`src/rtl/fp16_pkg.sv`:
```
// Shared FP16 decode constants, FSM state and operand class encodings for the
// FP16 -> int16 converter.
package fp16_pkg;

  localparam int EXP_W = 5;
  localparam int MAN_W = 10;
  localparam int BIAS  = 15;

  localparam logic [15:0] INT_MAX = 16'h7FFF;
  localparam logic [15:0] INT_MIN = 16'h8000;

  localparam logic [EXP_W-1:0] EXP_BIAS       = EXP_W'(BIAS);
  localparam logic [EXP_W-1:0] EXP_SPECIAL    = '1;
  localparam logic [EXP_W-1:0] EXP_TOP_FINITE = EXP_W'(2 * BIAS);
  // Unbiased exponent at which the significand's binary point sits at bit 0.
  localparam logic [EXP_W-1:0] K_UNITY        = EXP_W'(MAN_W);

  localparam int FLAG_INVALID  = 2;
  localparam int FLAG_OVERFLOW = 1;
  localparam int FLAG_INEXACT  = 0;

  typedef enum logic [1:0] {
    IDLE,
    SHIFT,
    NEG,
    DONE
  } state_t;

  typedef enum logic [2:0] {
    CLS_NORMAL,
    CLS_NAN,
    CLS_INF,
    CLS_SMALL,
    CLS_MIN,
    CLS_OVF
  } class_t;

  function automatic logic [15:0] overflow_value(input logic sign, input logic saturate);
    if (!saturate) return INT_MIN;
    return sign ? INT_MIN : INT_MAX;
  endfunction

endpackage

```
`src/rtl/fp16_to_int16_converter_if.sv`:
```
// Issue (valid/ready) and writeback (valid/ready) ports of the converter.
interface fp16_to_int16_converter_if;
  logic        in_valid;
  logic        in_ready;
  logic [15:0] in_fp;
  logic        out_valid;
  logic        out_ready;
  logic [15:0] out_int;
  logic [2:0]  out_flags;

  modport master (
    output in_valid, in_fp, out_ready,
    input  in_ready, out_valid, out_int, out_flags
  );

  modport slave (
    input  in_valid, in_fp, out_ready,
    output in_ready, out_valid, out_int, out_flags
  );
endinterface

```
`src/rtl/fp16_unpack.sv`:
```
// Combinational FP16 field decode: classifies the operand, yields the fixed
// result/flags for special classes and the alignment shift for normal ones.
module fp16_unpack
  import fp16_pkg::*;
#(
  parameter bit SATURATE = 1'b1
) (
  input  logic [15:0]    fp,
  output logic           sign,
  output logic [MAN_W:0] sig,
  output class_t         cls,
  output logic [15:0]    spec_val,
  output logic [2:0]     spec_flags,
  output logic [4:0]     shift_n,
  output logic           shift_left
);

  logic [EXP_W-1:0] exp_f;
  logic [MAN_W-1:0] man_f;
  logic [EXP_W-1:0] k;

  assign sign  = fp[15];
  assign exp_f = fp[14:10];
  assign man_f = fp[9:0];
  assign sig   = {1'b1, man_f};
  assign k     = exp_f - EXP_BIAS;

  always_comb begin
    cls        = CLS_NORMAL;
    spec_val   = '0;
    spec_flags = '0;
    if (exp_f == EXP_SPECIAL) begin
      if (man_f != '0) begin
        cls = CLS_NAN;
        spec_flags[FLAG_INVALID] = 1'b1;
      end else begin
        cls = CLS_INF;
        spec_val = overflow_value(sign, SATURATE);
        spec_flags[FLAG_OVERFLOW] = 1'b1;
      end
    end else if (exp_f < EXP_BIAS) begin
      cls = CLS_SMALL;
      spec_flags[FLAG_INEXACT] = |{exp_f, man_f};
    end else if (exp_f == EXP_TOP_FINITE) begin
      // -32768 is the only value with k=15 that is representable.
      if (sign && man_f == '0) begin
        cls = CLS_MIN;
        spec_val = INT_MIN;
      end else begin
        cls = CLS_OVF;
        spec_val = overflow_value(sign, SATURATE);
        spec_flags[FLAG_OVERFLOW] = 1'b1;
      end
    end
  end

  always_comb begin
    shift_n    = '0;
    shift_left = 1'b0;
    if (cls == CLS_NORMAL) begin
      if (k >= K_UNITY) begin
        shift_left = 1'b1;
        shift_n    = k - K_UNITY;
      end else begin
        shift_n    = K_UNITY - k;
      end
    end
  end

endmodule

```
`src/rtl/fp16_to_int16_converter.sv`:
```
// FP16 -> int16 (round toward zero) functional unit; aligns the magnitude one
// bit per cycle, then applies the sign and presents the result until taken.
module fp16_to_int16_converter
  import fp16_pkg::*;
#(
  parameter bit SATURATE = 1'b1
) (
  input  logic clk,
  input  logic reset,
  fp16_to_int16_converter_if.slave bus
);

  // state | meaning
  // IDLE  | waiting for an operand, in_ready high
  // SHIFT | aligning magnitude, one bit per cycle, cnt bits remaining
  // NEG   | apply sign (or load special value) into the output registers
  // DONE  | raise out_valid, hold result until out_ready
  state_t      state;
  logic [4:0]  cnt;
  logic [15:0] mag;
  logic        sticky;
  logic        sign_r;
  logic        special_r;
  logic        left_r;
  logic [15:0] spec_val_r;
  logic [2:0]  spec_flags_r;
  logic        in_ready_r;
  logic        out_valid_r;
  logic [15:0] out_int_r;
  logic [2:0]  out_flags_r;

  logic           u_sign;
  logic [MAN_W:0] u_sig;
  class_t         u_cls;
  logic [15:0]    u_spec_val;
  logic [2:0]     u_spec_flags;
  logic [4:0]     u_n;
  logic           u_left;

  fp16_unpack #(.SATURATE(SATURATE)) u_unpack (
    .fp         (bus.in_fp),
    .sign       (u_sign),
    .sig        (u_sig),
    .cls        (u_cls),
    .spec_val   (u_spec_val),
    .spec_flags (u_spec_flags),
    .shift_n    (u_n),
    .shift_left (u_left)
  );

  assign bus.in_ready  = in_ready_r;
  assign bus.out_valid = out_valid_r;
  assign bus.out_int   = out_int_r;
  assign bus.out_flags = out_flags_r;

  always_ff @(posedge clk or posedge reset) begin
    if (reset) begin
      state        <= IDLE;
      cnt          <= '0;
      mag          <= '0;
      sticky       <= 1'b0;
      sign_r       <= 1'b0;
      special_r    <= 1'b0;
      left_r       <= 1'b0;
      spec_val_r   <= '0;
      spec_flags_r <= '0;
      in_ready_r   <= 1'b1;
      out_valid_r  <= 1'b0;
      out_int_r    <= '0;
      out_flags_r  <= '0;
    end else begin
      case (state)
        IDLE: begin
          if (bus.in_valid && in_ready_r) begin
            in_ready_r   <= 1'b0;
            sign_r       <= u_sign;
            special_r    <= (u_cls != CLS_NORMAL);
            spec_val_r   <= u_spec_val;
            spec_flags_r <= u_spec_flags;
            mag          <= {{(15 - MAN_W){1'b0}}, u_sig};
            sticky       <= 1'b0;
            left_r       <= u_left;
            cnt          <= u_n;
            state        <= (u_n == '0) ? NEG : SHIFT;
          end
        end
        SHIFT: begin
          // Left shifts never exceed 4 bits, so nothing is lost off the top.
          if (left_r) begin
            mag <= {mag[14:0], 1'b0};
          end else begin
            mag    <= {1'b0, mag[15:1]};
            sticky <= sticky | mag[0];
          end
          cnt <= cnt - 5'd1;
          if (cnt == 5'd1) state <= NEG;
        end
        NEG: begin
          if (special_r) begin
            out_int_r   <= spec_val_r;
            out_flags_r <= spec_flags_r;
          end else begin
            out_int_r   <= sign_r ? (16'd0 - mag) : mag;
            out_flags_r <= '0;
            out_flags_r[FLAG_INEXACT] <= sticky;
          end
          state <= DONE;
        end
        DONE: begin
          if (!out_valid_r) begin
            out_valid_r <= 1'b1;
          end else if (bus.out_ready) begin
            out_valid_r <= 1'b0;
            in_ready_r  <= 1'b1;
            state       <= IDLE;
          end
        end
        default: state <= IDLE;
      endcase
    end
  end

endmodule

```
`src/flat_wrapper.sv`:
```
// flat-port wrapper written by rule: the top's interface ports become plain ports
module fp16_to_int16_converter_flat import fp16_pkg::*;
#(
  parameter bit SATURATE = 1'b1
)
  (clk, reset, bus_in_valid, bus_in_fp, bus_out_ready, bus_in_ready, bus_out_valid, bus_out_int, bus_out_flags);
  fp16_to_int16_converter_if bus_i ();
  input  logic clk;
  input  logic reset;
  input wire logic [$bits(bus_i.in_valid)-1:0] bus_in_valid;
  input wire logic [$bits(bus_i.in_fp)-1:0] bus_in_fp;
  input wire logic [$bits(bus_i.out_ready)-1:0] bus_out_ready;
  output wire logic [$bits(bus_i.in_ready)-1:0] bus_in_ready;
  output wire logic [$bits(bus_i.out_valid)-1:0] bus_out_valid;
  output wire logic [$bits(bus_i.out_int)-1:0] bus_out_int;
  output wire logic [$bits(bus_i.out_flags)-1:0] bus_out_flags;
  assign bus_i.in_valid = bus_in_valid;
  assign bus_i.in_fp = bus_in_fp;
  assign bus_i.out_ready = bus_out_ready;
  assign bus_in_ready = bus_i.in_ready;
  assign bus_out_valid = bus_i.out_valid;
  assign bus_out_int = bus_i.out_int;
  assign bus_out_flags = bus_i.out_flags;
  fp16_to_int16_converter #(.SATURATE(SATURATE)) u_core (.clk(clk), .reset(reset), .bus(bus_i));
endmodule
```
`config.mk`:
```
export PLATFORM = ihp-sg13g2
export DESIGN_NAME = fp16_to_int16_converter_flat
export DESIGN_NICKNAME = d
export VERILOG_FILES = /design/src/rtl/fp16_pkg.sv /design/src/rtl/fp16_to_int16_converter_if.sv /design/src/rtl/fp16_unpack.sv /design/src/rtl/fp16_to_int16_converter.sv /design/src/flat_wrapper.sv
export SDC_FILE = /design/constraint.sdc
export NUM_CORES = 1
export LEC_CHECK = 0
export ABC_AREA = 1
export BUFFER_PORTS_ARGS = -buffer_cell sg13g2_buf_2
export CAP_MARGIN = 10
export CORE_AREA = 20 20 117 120
export DETAILED_ROUTE_END_ITERATION = 8
export DIE_AREA = 0 0 137 140
export PLACE_DENSITY = 0.93
export SLEW_MARGIN = 30
export SYNTH_ARGS = -nofsm -noshare
export SYNTH_HDL_FRONTEND = slang
export SYNTH_SLANG_ARGS = --single-unit
```
`constraint.sdc`:
```
create_clock -name clk -period 1.8 [get_ports clk]
set_clock_uncertainty 0.05 [all_clocks]
set_input_delay 0.27 -clock clk [delete_from_list [all_inputs] [get_ports clk]]
set_output_delay 0.27 -clock clk [all_outputs]
set_load 0.05 [all_outputs]
```
==> impl_metrics.env <==
export IMPL_cts_buffers_inserted=9
export IMPL_drc_errors=0
export IMPL_top_usage_layer="Metal2"
export IMPL_first_pass_iters=4
export IMPL_synth_area_per_cell_um2=14.0
export IMPL_setup_viol=0
export IMPL_cts_root_buf="buf_4"
export IMPL_critPathRequiredTime_ns=1.86
export IMPL_synth_nets=401
export IMPL_clk_pin_slew_worst_paths_ns=0.05
export IMPL_ys_ff_latch=53
export IMPL_worst_path_buf_inv=1
export IMPL_die_area_um2=19200
export IMPL_p_leak_nw=226
export IMPL_num_fill_cells=479
export IMPL_avgViaCountPerCell=6.15
export IMPL_dp_hpwl_mm=7.94
export IMPL_finalCritPeriodShare=0.940
export IMPL_worstPathArrival_ns=1.76
export IMPL_overflow=0
export IMPL_layout_commonest_cell="inv_1"
export IMPL_use_metal3=0.115
export IMPL_sequentialPowerShare=0.511
export IMPL_clockPowerShare=0.084
export IMPL_powerDensity_nw_per_um2=858
export IMPL_post_cts_resize_count=0
export IMPL_critPathCaptureType="flop"
export IMPL_worstMarginPinSlew_ns=0.370
export IMPL_fmax_ghz=0.591
export IMPL_cp_slowest_cell="dfrbpq_1"
export IMPL_final_layout_size_suffix_gt1_frac=0.134
export IMPL_cts_tree="built"
export IMPL_cp_start_kind="flop"
export IMPL_antenna_found_initial=0
export IMPL_drv_fanout=0
export IMPL_peakVddDrop_mv=12.0
export IMPL_ios=41
export IMPL_layout_min_cycle_time_ns=1.69
export IMPL_portBuffers=40
export IMPL_clockBufferDepth=2
export IMPL_netlist_area_um2=5320
export IMPL_yosysWarnings=1
export IMPL_finalInstanceArea_um2=5940
export IMPL_syn_inst=381
export IMPL_path_common_cell="nand2_2"
export IMPL_wl_per_cell_um=22.3
export IMPL_netlist_area_leader_share=0.488
export IMPL_dp_worst_setup_slack_ns=0.119
export IMPL_slew_headroom=0.852
export IMPL_crit_path_max_fanout=5
export IMPL_finalSetupTns_ns=0
export IMPL_first_iter_violations=182
export IMPL_grt_pass1_vias=2731
export IMPL_die_y_um=140
export IMPL_critPathTopFamily="simple AND/OR/NAND/NOR gates"
export IMPL_routabilityCongestion=0.549
export IMPL_synth_distinct_cells=25
export IMPL_clk_latency_ns=0.23
export IMPL_yosysSeqAreaShare=0.488
export IMPL_cts_sinks=53
export IMPL_grt_max_degree=9
export IMPL_grt_pass1_wl_mm=16.3
export IMPL_cp_depth=13
export IMPL_maxSlewViolCount=0
export IMPL_grtUsagemetal4=0.00148
export IMPL_worst_slack_ns=0.107
export IMPL_rows=25
export IMPL_nets=467
export IMPL_area_growth_pct=11.7
export IMPL_finalHoldViolations=0
export IMPL_power_frac_comb=0.405
export IMPL_status="completed"
export IMPL_switching_share=0.370
export IMPL_seqCellArea_um2=2600
export IMPL_crit_chain="nor2_2, nand4_1, buf_2, nor3_2, nand4_1, nor3_2, nand3_1, nand2_2, nand2_2, nand2_2, nand3_1, nand2_1, nand2_1"
export IMPL_holdPathStages=3
export IMPL_power_switching_w=0.00188
export IMPL_core_um2=9120
export IMPL_num_vias=2756
export IMPL_cpPeakStageDelay_ns=0.23
export IMPL_critPathKind="reg2reg"
export IMPL_totalWireLength_mm=10.0
export IMPL_ant_nets=0
export IMPL_place_area_um2=5780
export IMPL_yosysTopAreaCell="dfrbpq_1"
export IMPL_htree_levels=3
export IMPL_grt_usage=0.0735
export IMPL_layout_common_cells="65 x inv_1, 55 x nand2_1, 53 x dfrbpq_1, 46 x nand3_1, 43 x buf_2"
export IMPL_p_int_w=0.00321
export IMPL_multi_input_area_um2=2250
export IMPL_initial_utilization=0.583
export IMPL_synth_area_leaders="dfrbpq_1 49%, nand3_1 7.9%, nand2_1 7.5%, inv_1 6.3%, a21oi_1 5.5%"
export IMPL_dieWidth_um=137
export IMPL_n_antenna_cell=0
export IMPL_num_tap_cells=0
export IMPL_grt_util_metal2=0.187
export IMPL_hold_class="in2reg"
export IMPL_drv_cap=0
export IMPL_rr_worst_depth=13
-- state kept, by name, indices dropped and copies added, names as in the netlist --
register,cells
u_core.state,2
u_core.bus.in_ready,1
u_core.bus.out_int,16
u_core.mag,16
u_core.left_r,1
u_core.bus.out_valid,1
u_core.sign_r,1
u_core.special_r,1
u_core.spec_val_r,2
u_core.sticky,1
u_core.spec_flags_r,3
u_core.cnt,5
u_core.bus.out_flags,3
-- through the flow --
| step | power [W] | utilization | std cells | hold WS, ns |
|---|---|---|---|---|
| 2_1_floorplan | 0.00408 | - | 381 | 0.212 |
| 3_3_place_gp | 0.00457 | 0.633 | 434 | 0.229 |
| 3_5_place_dp | 0.00467 | 0.633 | 434 | 0.238 |
| 4_1_cts | 0.00511 | 0.650 | 446 | 0.189 |
| 5_1_grt | 0.00543 | 0.651 | 448 | 0.186 |
| 6_report | 0.00509 | 0.651 | 448 | 0.212 |
-- cells in the mapped netlist, drive strengths merged --
library cell	n
or4	1
buf	16
nor2b	2
a221oi	1
a21oi	32
a22oi	25
dfrbpq	53
nand2b	3
inv	64
nand3b	9
and2	1
nor3	11
xnor2	2
nand2	58
nor4	1
nand4	3
nand3	46
o21ai	30
nor2	21
a21o	2
-- worst min-delay path, stage by stage --
cell and delay (ns):
buf_2 0.06, a21oi_1 0.07, a22oi_1 0.05
-- cells by family (layout without fill, tap and decap cells) --
kind of cell | Yosys count | after routing | share of synthesized area
buf+inv | 80 | 147 | 0.0884
flops | 53 | 53 | 0.488
xor+xnor | 2 | 2 | 0.00546
compound gates | 90 | 90 | 0.164
simple gates | 156 | 156 | 0.253
-- final cells by class --
type / count / share of cell area
Inverter: 64 / 0.0593
Sequential cell: 53 / 0.437
Timing Repair Buffer: 71 / 0.0999
Clock inverter: 3 / 0.00275
Multi-Input combinational cell: 248 / 0.379
Clock buffer: 9 / 0.0220
-- worst paths after layout --
check	from	end	slack (ns)
worst min register to register	u_core.bus.out_int[8]	u_core.bus.out_int[8]	0.25
min in group asynchronous	reset	u_core.spec_flags_r[2]	0.31
worst max-delay path	u_core.mag[0]	u_core.bus.out_int[15]	0.11
worst min-delay path	bus_in_fp[5]	u_core.mag[5]	0.21
worst max register to register	u_core.mag[0]	u_core.bus.out_int[15]	0.11
max in group asynchronous	reset	u_core.cnt[1]	0.93
-- layer usage --
layer   share of wire  wire length, um  up-vias
Metal3           0.44             4370       95
Metal4          0.051              515        0
Metal1              -                -     1449
Metal5              0                0        -
Metal2           0.51             5120     1212
-- power by group through the flow --
| stage | sequential [W] | combinational, W | clock [W] |
|---|---|---|---|
| after floorplan | 0.00290 | 0.00118 | 0 |
| after global placement | 0.00260 | 0.00197 | 0 |
| after detailed placement | 0.00262 | 0.00204 | 0 |
| after CTS | 0.00260 | 0.00206 | 0.000446 |
| after global routing | 0.00265 | 0.00229 | 0.000489 |
| final | 0.00260 | 0.00206 | 0.000427 |
-- what timing repair did --
| item | in CTS | in global routing |
|---|---|---|
| setup buffers | 0 | 2 |
| endpoints found under the setup margin | 0 | 2 |
| hold buffers | 0 | 0 |
Note: power is estimated with default switching activity, not from simulation.
